--- config.mk ---
export PLATFORM = ihp-sg13g2
export DESIGN_NAME = snake_cmd_scheduler_flat
export DESIGN_NICKNAME = d
export VERILOG_FILES = /design/src/rtl/snake_cmd_scheduler_if.sv /design/src/rtl/snake_cmd_scheduler.sv /design/src/flat_wrapper.sv
export SDC_FILE = /design/constraint.sdc
export NUM_CORES = 1
export LEC_CHECK = 0
export ABC_CLOCK_PERIOD_IN_PS = 2200
export BUFFER_PORTS_ARGS = -buffer_cell sg13g2_buf_2
export CORE_MARGIN = 25
export CORE_UTILIZATION = 55
export DETAILED_ROUTE_END_ITERATION = 16
export PLACE_DENSITY = 0.81
export SKIP_CTS_REPAIR_TIMING = 1
export SLEW_MARGIN = 20
export SYNTH_ARGS = -nofsm -noshare
export SYNTH_HDL_FRONTEND = slang
export SYNTH_SLANG_ARGS = --single-unit
--- constraint.sdc ---
create_clock -name clock -period 2.2 [get_ports clock]
set_input_delay 0.44 -clock clock [delete_from_list [all_inputs] [get_ports clock]]
set_output_delay 0.44 -clock clock [all_outputs]
set_load 0.01 [all_outputs]
--- src/rtl/snake_cmd_scheduler_if.sv ---
// Handshake bundle between the key decoder / game engine and the snake command scheduler.
interface snake_cmd_scheduler_if #(
    parameter int FIFO_AW = 2
);
    logic               cmd_valid;
    logic [3:0]         cmd;
    logic               tick;
    logic               collision;
    logic               step;
    logic [1:0]         dir;
    logic               restart;
    logic [1:0]         state;
    logic [FIFO_AW:0]   fifo_count;
    logic               overflow;

    modport master (
        output cmd_valid, cmd, tick, collision,
        input  step, dir, restart, state, fifo_count, overflow
    );

    modport slave (
        input  cmd_valid, cmd, tick, collision,
        output step, dir, restart, state, fifo_count, overflow
    );
endinterface

--- src/rtl/snake_cmd_scheduler.sv ---
// Queues direction keys, releases at most one per game tick, and runs the
// IDLE/RUN/PAUSED/OVER control FSM that drives the engine step/restart strobes.
module snake_cmd_scheduler #(
    parameter int         FIFO_DEPTH = 4,
    parameter int         FIFO_AW    = 2,
    parameter logic [1:0] INIT_DIR   = 2'd3
) (
    input  logic                 clock,
    input  logic                 reset,
    snake_cmd_scheduler_if.slave bus
);
    typedef enum logic [1:0] {IDLE = 2'd0, RUN = 2'd1, PAUSED = 2'd2, OVER = 2'd3} state_t;

    state_t             st;
    logic [1:0]         dir_q;
    logic               step_q, restart_q, ovf_q;
    logic [1:0]         mem [FIFO_DEPTH];
    logic [FIFO_AW-1:0] rd_ptr, wr_ptr, tail_ptr;
    logic [FIFO_AW:0]   cnt;

    logic       is_dir, is_start, is_pause, is_stop;
    logic       q_open, q_empty, q_full, dup, legal;
    logic       do_push, do_ovf, do_tick, do_pop, do_restart, flush;
    logic [3:0] cmd_m1;
    logic [1:0] new_dir, head, tail;

    assign is_dir   = bus.cmd_valid && (bus.cmd >= 4'd1) && (bus.cmd <= 4'd4);
    assign is_start = bus.cmd_valid && (bus.cmd == 4'd5);
    assign is_pause = bus.cmd_valid && (bus.cmd == 4'd6);
    assign is_stop  = bus.cmd_valid && (bus.cmd == 4'd7);
    assign cmd_m1   = bus.cmd - 4'd1;
    assign new_dir  = cmd_m1[1:0];

    assign tail_ptr = wr_ptr - FIFO_AW'(1);
    assign head     = mem[rd_ptr];
    assign tail     = mem[tail_ptr];
    assign q_empty  = (cnt == '0);
    assign q_full   = (cnt == (FIFO_AW+1)'(FIFO_DEPTH));
    assign q_open   = (st == RUN) || (st == PAUSED);

    // Dedupe against the tail is checked before fullness, so a repeated key never flags overflow.
    assign dup      = !q_empty && (tail == new_dir);
    assign do_push  = is_dir && q_open && !dup && !q_full;
    assign do_ovf   = is_dir && q_open && !dup && q_full;

    assign do_tick    = bus.tick && (st == RUN) && !bus.collision && !is_stop;
    assign do_pop     = do_tick && !q_empty;
    assign legal      = (head != dir_q) && (head != (dir_q ^ 2'd1));
    assign do_restart = is_start && ((st == IDLE) || (st == OVER));
    assign flush      = is_stop || do_restart;

    always_ff @(posedge clock or posedge reset) begin
        if (reset) begin
            st        <= IDLE;
            dir_q     <= INIT_DIR;
            step_q    <= 1'b0;
            restart_q <= 1'b0;
            ovf_q     <= 1'b0;
            rd_ptr    <= '0;
            wr_ptr    <= '0;
            cnt       <= '0;
            for (int i = 0; i < FIFO_DEPTH; i++) mem[i] <= '0;
        end else begin
            step_q    <= do_tick;
            restart_q <= do_restart;

            if (flush) begin
                rd_ptr <= '0;
                wr_ptr <= '0;
                cnt    <= '0;
                dir_q  <= INIT_DIR;
                ovf_q  <= 1'b0;
            end else begin
                if (do_push) begin
                    mem[wr_ptr] <= new_dir;
                    wr_ptr      <= wr_ptr + FIFO_AW'(1);
                end
                // Popped head is consumed even when it is a repeat or a reversal.
                if (do_pop) begin
                    rd_ptr <= rd_ptr + FIFO_AW'(1);
                    if (legal) dir_q <= head;
                end
                if (do_ovf) ovf_q <= 1'b1;
                cnt <= cnt + (FIFO_AW+1)'(do_push) - (FIFO_AW+1)'(do_pop);
            end

            if (is_stop) begin
                st <= IDLE;
            end else begin
                unique case (st)
                    IDLE:    if (is_start) st <= RUN;
                    RUN:     if (bus.collision) st <= OVER;
                             else if (is_pause) st <= PAUSED;
                    PAUSED:  if (is_pause || is_start) st <= RUN;
                    OVER:    if (is_start) st <= RUN;
                    default: st <= IDLE;
                endcase
            end
        end
    end

    assign bus.step       = step_q;
    assign bus.restart    = restart_q;
    assign bus.dir        = dir_q;
    assign bus.state      = st;
    assign bus.fifo_count = cnt;
    assign bus.overflow   = ovf_q;
endmodule
--- src/flat_wrapper.sv ---
// flat-port wrapper written by rule: the top's interface ports become plain ports
module snake_cmd_scheduler_flat 
#(
    parameter int         FIFO_DEPTH = 4,
    parameter int         FIFO_AW    = 2,
    parameter logic [1:0] INIT_DIR   = 2'd3
)
  (clock, reset, bus_cmd_valid, bus_cmd, bus_tick, bus_collision, bus_step, bus_dir, bus_restart, bus_state, bus_fifo_count, bus_overflow);
  snake_cmd_scheduler_if #(.FIFO_AW(FIFO_AW)) bus_i ();
  input  logic clock;
  input  logic reset;
  input wire logic [$bits(bus_i.cmd_valid)-1:0] bus_cmd_valid;
  input wire logic [$bits(bus_i.cmd)-1:0] bus_cmd;
  input wire logic [$bits(bus_i.tick)-1:0] bus_tick;
  input wire logic [$bits(bus_i.collision)-1:0] bus_collision;
  output wire logic [$bits(bus_i.step)-1:0] bus_step;
  output wire logic [$bits(bus_i.dir)-1:0] bus_dir;
  output wire logic [$bits(bus_i.restart)-1:0] bus_restart;
  output wire logic [$bits(bus_i.state)-1:0] bus_state;
  output wire logic [$bits(bus_i.fifo_count)-1:0] bus_fifo_count;
  output wire logic [$bits(bus_i.overflow)-1:0] bus_overflow;
  assign bus_i.cmd_valid = bus_cmd_valid;
  assign bus_i.cmd = bus_cmd;
  assign bus_i.tick = bus_tick;
  assign bus_i.collision = bus_collision;
  assign bus_step = bus_i.step;
  assign bus_dir = bus_i.dir;
  assign bus_restart = bus_i.restart;
  assign bus_state = bus_i.state;
  assign bus_fifo_count = bus_i.fifo_count;
  assign bus_overflow = bus_i.overflow;
  snake_cmd_scheduler #(.FIFO_DEPTH(FIFO_DEPTH), .FIFO_AW(FIFO_AW), .INIT_DIR(INIT_DIR)) u_core (.clock(clock), .reset(reset), .bus(bus_i));
endmodule
### Word level (Yosys, flattened, before mapping)

Cells that the tools add are included.

| word-level totals | value |
|---|---|
| word-level logic and storage cells | 103 |
| register bits | 22 |
| input port bits | 9 |
| output and inout bits | 10 |

| operators by class | value |
|---|---|
| $lt $le $gt $ge | 6 |
| multiplexer cells | 25 |
| bitwise logic cells | 5 |
| add/subtract/negate cells | 6 |
| equal/unequal tests | 13 |
| reductions and logical operators | 36 |

Operator list:

| operator | number |
|---|---|
| 2-bit 2-to-1 mux | 17 |
| 1-bit logical AND | 17 |
| 4-bit by 3-bit equality test with 1-bit output (second input constant) | 3 |
| 3-bit >= comparator (second input constant) | 3 |
| 2-bit NOT with 3-bit output | 3 |
| 2-bit binary-select mux with 2-bit select | 2 |
| 8-bit bitwise mux | 1 |
| 2-bit nonzero test | 4 |
| 2-bit one-hot mux with 3 select lines | 1 |
| 1-bit logical NOT | 5 |
| 2-bit by 1-bit adder with 2-bit output (second input constant) | 2 |
| 2-bit demux with 2-bit select | 1 |
| 2-bit equality test (second input constant) | 2 |
| 4-bit by 1-bit >= comparator with 1-bit output (second input constant) | 1 |
| 4-bit by 3-bit less-or-equal comparator with 1-bit output (second input constant) | 1 |
| 1-bit logical OR | 4 |
| 2-bit != test | 2 |
| 4-bit by 2-bit != test with 1-bit output (second input constant) | 1 |
| 2-bit AND reduction | 2 |
| 2-bit by 1-bit subtractor with 2-bit output (second input constant) | 2 |
| 3-bit by 1-bit adder with 3-bit output | 1 |
| 3-bit equality test (second input constant) | 1 |
| 3-bit logical NOT | 1 |
| 3-bit by 1-bit < comparator with 1-bit output (second input constant) | 1 |
| 11 further kinds | 13 |

### Logic depth before layout (Yosys ltp)

Gate-level depths: netlist of the first run.

| logic depth | value |
|---|---|
| depth in word-level cells | 13 |
| depth in mapped cells | 7 |
| mapped depth without buffers | 7 |

### Worst setup path after synthesis of the first run

No wires, ideal clock.

| timing | value |
|---|---|
| path kind | input port to flip-flop |
| start point | in bus_cmd[1] |
| end point | reg u_core.mem[7] in the netlist's numbering |
| required time | 2077 ps |
| stages on the path | 6 |
| library setup time | 123 ps |
| path buffers | 1 |
| path slack | 649 ps |
| arrival | 1428 ps |
| path through | buf_8 nor2_2 xnor2_1 nand4_1 nor4_1 mux2_2 |

| on the way | value |
|---|---|
| longest elaborated chain between the ends | 7 |
| elaborated cells between the ends (all ways) | 20 |
| those cells by class | 1 x add/sub; 2 x order compare; 3 x eq/ne; 1 x mux; 1 x bitwise; 12 x reduce/logical |

Ends and longest elaborated chain:

| element | RTL line | source |
|---|---|---|
| from (decl) | flat_wrapper.sv:13 | `input wire logic [$bits(bus_i.cmd)-1:0] bus_cmd;` |
| 4-bit by 1-bit >= comparator with 1-bit output or 2-bit by 1-bit subtractor with 2-bit output (tied branches) | snake_cmd_scheduler.sv:27, snake_cmd_scheduler.sv:31 |  |
| 1-bit logical AND or 2-bit equality test (tied branches) | snake_cmd_scheduler.sv:27, snake_cmd_scheduler.sv:42 |  |
| 1-bit logical AND, on equally long branches | snake_cmd_scheduler.sv:27, snake_cmd_scheduler.sv:42 |  |
| 1-bit logical AND or 1-bit logical NOT (tied branches) | snake_cmd_scheduler.sv:43 | `assign do_push = is_dir && q_open && !dup && !q_full;` |
| 1-bit logical AND (2 in series) | snake_cmd_scheduler.sv:43 |  |
| 2-bit AND reduction (no source line) | - |  |
| to (signal, indexed assignment) | snake_cmd_scheduler.sv:75 | `mem[wr_ptr] <= new_dir;` |
| to (decl) | snake_cmd_scheduler.sv:17 | `logic [1:0] mem [FIFO_DEPTH];` |

Several ways; a longest one is shown, not always the timed one.
A chain may end at the register's enable or synchronous reset.

### Worst setup path after layout of the first run

| timing | value |
|---|---|
| start point | reg u_core.wr_ptr[1] |
| end point | reg u_core.mem[7] in the netlist's numbering |

| on the way | value |
|---|---|
| longest elaborated chain between the ends | 11 |
| elaborated cells between the ends (all ways) | 18 |
| those cells by class | 1 x add/sub; 2 x order compare; 1 x eq/ne; 6 x mux; 2 x bitwise; 6 x reduce/logical |

Ends and longest elaborated chain:

| element | RTL line | source |
|---|---|---|
| from (decl) | snake_cmd_scheduler.sv:18 | `logic [FIFO_AW-1:0] rd_ptr, wr_ptr, tail_ptr;` |
| from (signal assigned) | snake_cmd_scheduler.sv:76 | `wr_ptr <= wr_ptr + FIFO_AW'(1);` |
| 2-bit by 1-bit subtractor with 2-bit output | snake_cmd_scheduler.sv:34 | `assign tail_ptr = wr_ptr - FIFO_AW'(1);` |
| 2-bit NOT with 3-bit output (not written as such) | snake_cmd_scheduler.sv:36 | `assign tail = mem[tail_ptr];` |
| 2-bit binary-select mux with 2-bit select | snake_cmd_scheduler.sv:36 |  |
| 2-bit 2-to-1 mux (not written as such) (2 in series) | snake_cmd_scheduler.sv:36 |  |
| 2-bit equality test | snake_cmd_scheduler.sv:42 | `assign dup = !q_empty && (tail == new_dir);` |
| 1-bit logical AND | snake_cmd_scheduler.sv:42 |  |
| 1-bit logical NOT | snake_cmd_scheduler.sv:43 |  |
| 1-bit logical AND (2 in series) | snake_cmd_scheduler.sv:43 |  |
| 2-bit AND reduction (no source line) | - |  |

Several ways; a longest one is shown, not always the timed one. The select of a mux whose other input is x is not followed.

==> impl_metrics.yaml, run 1 <==
global_route:
  grt_pass1_vias: 986
  grt_max_degree: 9
  grt_overflow: 0
  antenna_found_initial: 0
  grt_use_total_pct: 4.49
  grt_pass1_wl_um: 6300
clock_network:
  cts_tree: "built"
  path_clk_slew_ns: 0.07
  clock_sinks: 22
  cts_buffers: 5
  clockBufferDepth: 2
  cts-root-buf: "buf_2"
  clk_latency_ns: 0.21
  htree_levels: 2
run_status:
  status: "completed"
route:
  dr_wl_metal3_um: 1670
  metal2_length_um: 2180
  vias_per_cell: 6.36
  vias: 992
  wl_metal4_um: 94
  drt-initial-drc-count: 113
  firstDrtPassIters: 4
  wirelength_um: 3940
  wl_per_cell_um: 25.3
  drc: 0
  postRouteAntennaNets: 0
placement:
  place.gp.congestion: 0.481
  dp_hpwl_um: 3150
  port_buffers: 18
synth:
  synth_nets: 137
  synth_area_mm2: 0.00231
  synth_top_area_share_pct: 46.6
  yosysSeqAreaShare_pct: 46.6
  syn_inst: 128
  synthDistinctLibCells: 31
  synth_top_cell_by_area: "dfrbpq_1"
  yosys-top-cells-area: "dfrbpq_1, mux4_1, mux2_1, xnor2_1, nor2_1"
  synth.avg_cell_area_um2: 18.1
  ys_ff_latch: 22
  ys.warnings.count: 1
sta:
  period_share_pct: 70.2
  rsz0062_at_grt: "no"
  fin_crit_ns: 1.54
  finClkSkew_ns: 0.0132
  relSlewSlack_pct: 80.9
  drv_slew: 0
  worst_slew_pin_slew_ns: 0.480
  tns_ns: 0
  finalSetupViolCount: 0
  max_freq_ghz: 0.647
  hold_viol: 0
  fanout_violations: 0
finish:
  nNetsFinal: 165
  utilization_pct: 64.7
  final_cell_mix: "buf_2, dfrbpq_1, inv_1, nor2_1, a21oi_1"
  antenna_cells: 0
  layout-drive-gt1-share_pct: 19.2
  final_common_cell: "buf_2"
  syn_to_final_growth_pct: 8.95
pwr:
  irDropWorstVdd_mv: 2.40
  switching_share_pct: 22.9
  power.density_mw_per_mm2: 436
  pwr-share-clk_pct: 12.1
  p_leak_uw: 0.0943
  p_comb_share_pct: 23.7
  p_sw_uw: 251
  p_int_uw: 846
  power_frac_seq_pct: 64.1
die:
  dieArea_mm2: 0.0132
  initial_core_util_pct: 59.4
  die_h_um: 115
  rows: 16
  tap_cells: 0
  dieWidth_um: 115
  core_area_mm2: 0.00389
  io_pins: 19
worst_setup_path:
  cp-start-kind: "register"
  rr_endpoint: "u_core.mem[7]$_DFFE_PP0P_"
  r2r_cells: 5
  required_ns: 2.30
  endpoint_kind: "register"
  cp-startpoint: "u_core.wr_ptr[1]$_DFFE_PP0P_"
  r2r_start: "u_core.wr_ptr[1]$_DFFE_PP0P_"
  cp_max_fo: 7
  r2r_slack_ns: 0.66
  crit_arrival_ns: 1.64
  criticalPathCategory: "reg2reg"
  crit_end: "u_core.mem[7]$_DFFE_PP0P_"
flow_run:
  maxCapViolCount: 0
hold_path:
  hp-class: "reg2reg"
[through the flow]
stage / hold slack (ns) / setup WS (ns) / instance area, um2 / std cells / total power (uW)
final: 0.322 / 0.655 / 2520 / 156 / 1100
after global routing: 0.348 / 0.547 / 2520 / 156 / 1150
after CTS: 0.329 / 0.665 / 2520 / 156 / 1100
after detailed placement: 0.310 / 0.470 / 2460 / 149 / 975
after global placement: 0.280 / 0.502 / 2460 / 149 / 963
after floorplan: 0.269 / 0.649 / 2310 / 128 / 907
[per-layer routing]
layer   share of wire, %  global-route usage (%)  vias up
Metal1                 -                       -      523
Metal2                55                    11.9      453
Metal5                 0                       0        -
Metal4               2.4                   0.184        0
Metal3                42                    6.50       16
[state kept, by name, summed over array words and instances, names as in the netlist]
signal,cells
u_core.bus.overflow,1
u_core.bus.fifo_count,3
u_core.bus.state,2
u_core.bus.restart,1
u_core.bus.step,1
u_core.mem,8
u_core.rd_ptr,2
u_core.wr_ptr,2
u_core.bus.dir,2
[power by group through the flow]
stage          Combinational, uW  Sequential, uW  Clock (uW)
2_1_floorplan                204             703           0
3_3_place_gp                 252             711           0
3_5_place_dp                 260             715           0
4_1_cts                      261             704         138
5_1_grt                      282             712         156
6_report                     260             704         133
[area by class of cell]
| cell class | count | area (um2) |
|---|---|---|
| fillers | 209 | 1370 |
| multi-input cells | 92 | 1120 |
| flip-flops and latches | 22 | 1080 |
| repair buffers | 25 | 214 |
| inverters | 10 | 54.4 |
| clock buffers | 5 | 45.4 |
| clock inverters | 2 | 10.9 |
[Yosys cell counts]
| master | number |
|---|---|
| mux4_1 | 4 |
| nand2b_1 | 1 |
| xor2_1 | 2 |
| dfrbpq_1 | 22 |
| and4_1 | 1 |
| nand2_1 | 7 |
| nor3_1 | 6 |
| nor3_2 | 1 |
| mux2_1 | 7 |
| inv_1 | 10 |
| nor2b_1 | 6 |
| and2_1 | 2 |
| buf_1 | 1 |
| or3_1 | 1 |
| a21o_1 | 1 |
| nand4_1 | 1 |
| nor2_1 | 12 |
| xnor2_1 | 7 |
| a22oi_1 | 2 |
| buf_2 | 1 |
| a221oi_1 | 2 |
| a21oi_1 | 8 |
| nand2b_2 | 1 |
| mux2_2 | 2 |
| nand3_1 | 4 |
| o21ai_1 | 6 |
| nor4_1 | 2 |
| nor2_2 | 2 |
| or3_2 | 1 |
| and3_1 | 3 |
| buf_8 | 2 |
[critical path, cell delays in order, from the launching register on]
cell and delay, ns:
dfrbpq_1 0.31, mux4_1 0.29, xnor2_1 0.09, mux2_2 0.25, nor4_1 0.27, mux2_2 0.25
[cells by family (layout without fill, tap and decap cells)]
family / count (synthesis) / count (layout) / share of synthesized area, %
XOR/XNOR: 9 / 9 / 5.65
AND/OR/NAND/NOR: 51 / 51 / 20.6
multiplexers: 13 / 13 / 13.8
AO/OA/AOI/OAI: 19 / 19 / 8.24
flip-flops: 22 / 22 / 46.6
buffers and inverters: 14 / 42 / 5.10
[how the worst min path moves through the flow]
| stage | from | depth (start not counted) | slack [ns] | endpoint |
|---|---|---|---|---|
| after CTS | u_core.bus.dir[0]$_DFFE_PP1P_ | 2 | 0.33 | u_core.bus.dir[0]$_DFFE_PP1P_ |
| final | u_core.bus.dir[0]$_DFFE_PP1P_ | 2 | 0.32 | u_core.bus.dir[0]$_DFFE_PP1P_ |
| after floorplan | u_core.bus.dir[0]$_DFFE_PP1P_ | 2 | 0.27 | u_core.bus.dir[0]$_DFFE_PP1P_ |
| after global placement | u_core.bus.dir[0]$_DFFE_PP1P_ | 2 | 0.28 | u_core.bus.dir[0]$_DFFE_PP1P_ |
| after global routing | u_core.bus.dir[0]$_DFFE_PP1P_ | 2 | 0.35 | u_core.bus.dir[0]$_DFFE_PP1P_ |
| after detailed placement | u_core.bus.dir[0]$_DFFE_PP1P_ | 2 | 0.31 | u_core.bus.dir[0]$_DFFE_PP1P_ |
(Power assumes the default switching activity.)
==> run 2: changes to the inputs <==
ABC_CLOCK_PERIOD_IN_PS = 1540   (was 2200)
clock period = 1.54 ns   (was 2.2 ns; I/O delays follow)
==> run 2 against run 1 <==
  * Sequential share of layout area decreased by 1.0 points
  * Count of clock-buffer cells in the layout unchanged
  * Register-to-register slack got worse by 0.59 ns
  * Sequential power increased by 43%
  * Design area increased by 2.4%
  * Clock power increased by 42%
  * Critical path type unchanged
  * Highest routed layer unchanged
==> impl_metrics.yaml, run 2 (synthesis results as in run 1) <==
global_route:
  grt_pass1_wl_um: 6920
  grt_pass1_vias: 1044
  grt_overflow: 0
  antenna_found_initial: 0
  grt_max_degree: 9
  grt_use_total_pct: 4.96
finish:
  layout-drive-gt1-share_pct: 19.5
  nNetsFinal: 173
  final_cell_mix: "buf_2, dfrbpq_1, buf_1"
  syn_to_final_growth_pct: 11.6
  final_common_cell: "buf_2"
  antenna_cells: 0
  largest_register_ffs: 8
  largest-register: "u_core.mem"
worst_setup_path:
  crit_arrival_ns: 1.54
  path_cells: "mux4_1, xnor2_1, mux2_2, nor3_1, a22oi_1, a21oi_1"
  r2r_cells: 6
  cp_max_fo: 7
  slowest_stage: "mux4_1"
  path_buf_inv: 0
  criticalPathCategory: "reg2reg"
  cp-start-kind: "register"
  cpLargestDelayFamily: "multiplexers"
  slowest_delay_ns: 0.28
  required_ns: 1.60
  endpoint_kind: "register"
  path_depth: 6
sta:
  period_share_pct: 96.0
  drv_slew: 0
  finClkSkew_ns: 0.0102
  relSlewSlack_pct: 89.6
  hold_viol: 0
  tns_ns: 0
  worst_slew_pin_slew_ns: 0.261
  rsz0062_at_grt: "yes"
  fanout_violations: 0
  finalSetupViolCount: 0
  fin_crit_ns: 1.48
  hold_slack_ns: 0.306
  max_freq_ghz: 0.676
clock_network:
  cts-root-buf: "buf_2"
  clk_latency_ns: 0.20
  cts_tree: "built"
  cts_buffers: 5
  htree_levels: 2
  clock_sinks: 22
  clockBufferDepth: 2
  path_clk_slew_ns: 0.07
route:
  wirelength_um: 4180
  vias_per_cell: 6.28
  drc: 0
  drt-initial-drc-count: 88
  wl_per_cell_um: 25.5
  postRouteAntennaNets: 0
  firstDrtPassIters: 4
  vias: 1030
die:
  initial_core_util_pct: 59.4
  tap_cells: 0
  core_area_mm2: 0.00389
  io_pins: 19
  dieWidth_um: 115
  rows: 16
  die_h_um: 115
  dieArea_mm2: 0.0132
hold_path:
  holdPathStages: 2
  hp-class: "reg2reg"
run_status:
  status: "completed"
pwr:
  irDropWorstVdd_mv: 5.57
  power.density_mw_per_mm2: 613
  p_leak_uw: 0.0953
placement:
  place.gp.congestion: 0.481
  dp_hpwl_um: 3310
  port_buffers: 18
flow_run:
  maxCapViolCount: 0
[run 2: where the power goes]
| part | internal [uW] | total [uW] | switching (uW) |
|---|---|---|---|
| clock | 68.9 | 189 | 120 |
| combinational | 218 | 383 | 165 |
| sequential | 926 | 1010 | 83.5 |
| total | 1210 | 1580 | 369 |
[run 2: final timing paths]
check / startpoint / end / slack (ns)
min in group asynchronous: reset / u_core.bus.state[0]$_DFFE_PP0P_ / 0.49
max: u_core.wr_ptr[1]$_DFFE_PP0P_ / u_core.bus.fifo_count[1]$_DFF_PP0_ / 0.06
max reg2reg: u_core.wr_ptr[1]$_DFFE_PP0P_ / u_core.bus.fifo_count[1]$_DFF_PP0_ / 0.06
max in group asynchronous: reset / u_core.rd_ptr[1]$_DFFE_PP0P_ / 0.83
min: u_core.bus.dir[0]$_DFFE_PP1P_ / u_core.bus.dir[0]$_DFFE_PP1P_ / 0.31
min reg2reg: u_core.bus.dir[0]$_DFFE_PP1P_ / u_core.bus.dir[0]$_DFFE_PP1P_ / 0.31
[run 2: area by class of cell]
type                       count  area [um2]
clock inverter                 2        10.9
clock buffer                   5        45.4
fill                         191        1310
inverter                      10        54.4
multi-input combinational     92        1120
timing repair buffer          33         276
sequential                    22        1080
[run 2: worst min-delay path: cells and delay by family (launching register included)]
family             cells  cell delay [ns]
AOI/OAI and AO/OA      1             0.05
and+or+nand+nor        1             0.04
DFF                    1             0.19
[run 2: per-layer routing]
metal,part of all wire (%),up-vias,track usage [%],wire length [um]
Metal2,55,456,13.2,2310
Metal4,3.1,0,0,130
Metal5,0,-,0,0
Metal1,-,543,-,-
Metal3,42,31,7.34,1750
[run 2: through the flow]
stage | area (um2) | util [%] | total power, uW | setup WS (ns) | std cells
finish | 2580 | 66.3 | 1580 | 0.0610 | 164
detailed placement | 2520 | 64.9 | 1410 | 0.0352 | 157
global placement | 2520 | 64.9 | 1380 | 0.0585 | 157
global route | 2580 | 66.3 | 1660 | -0.0287 | 164
CTS | 2580 | 66.3 | 1590 | 0.0840 | 164
floorplan | 2310 | - | 1300 | 0.121 | 128
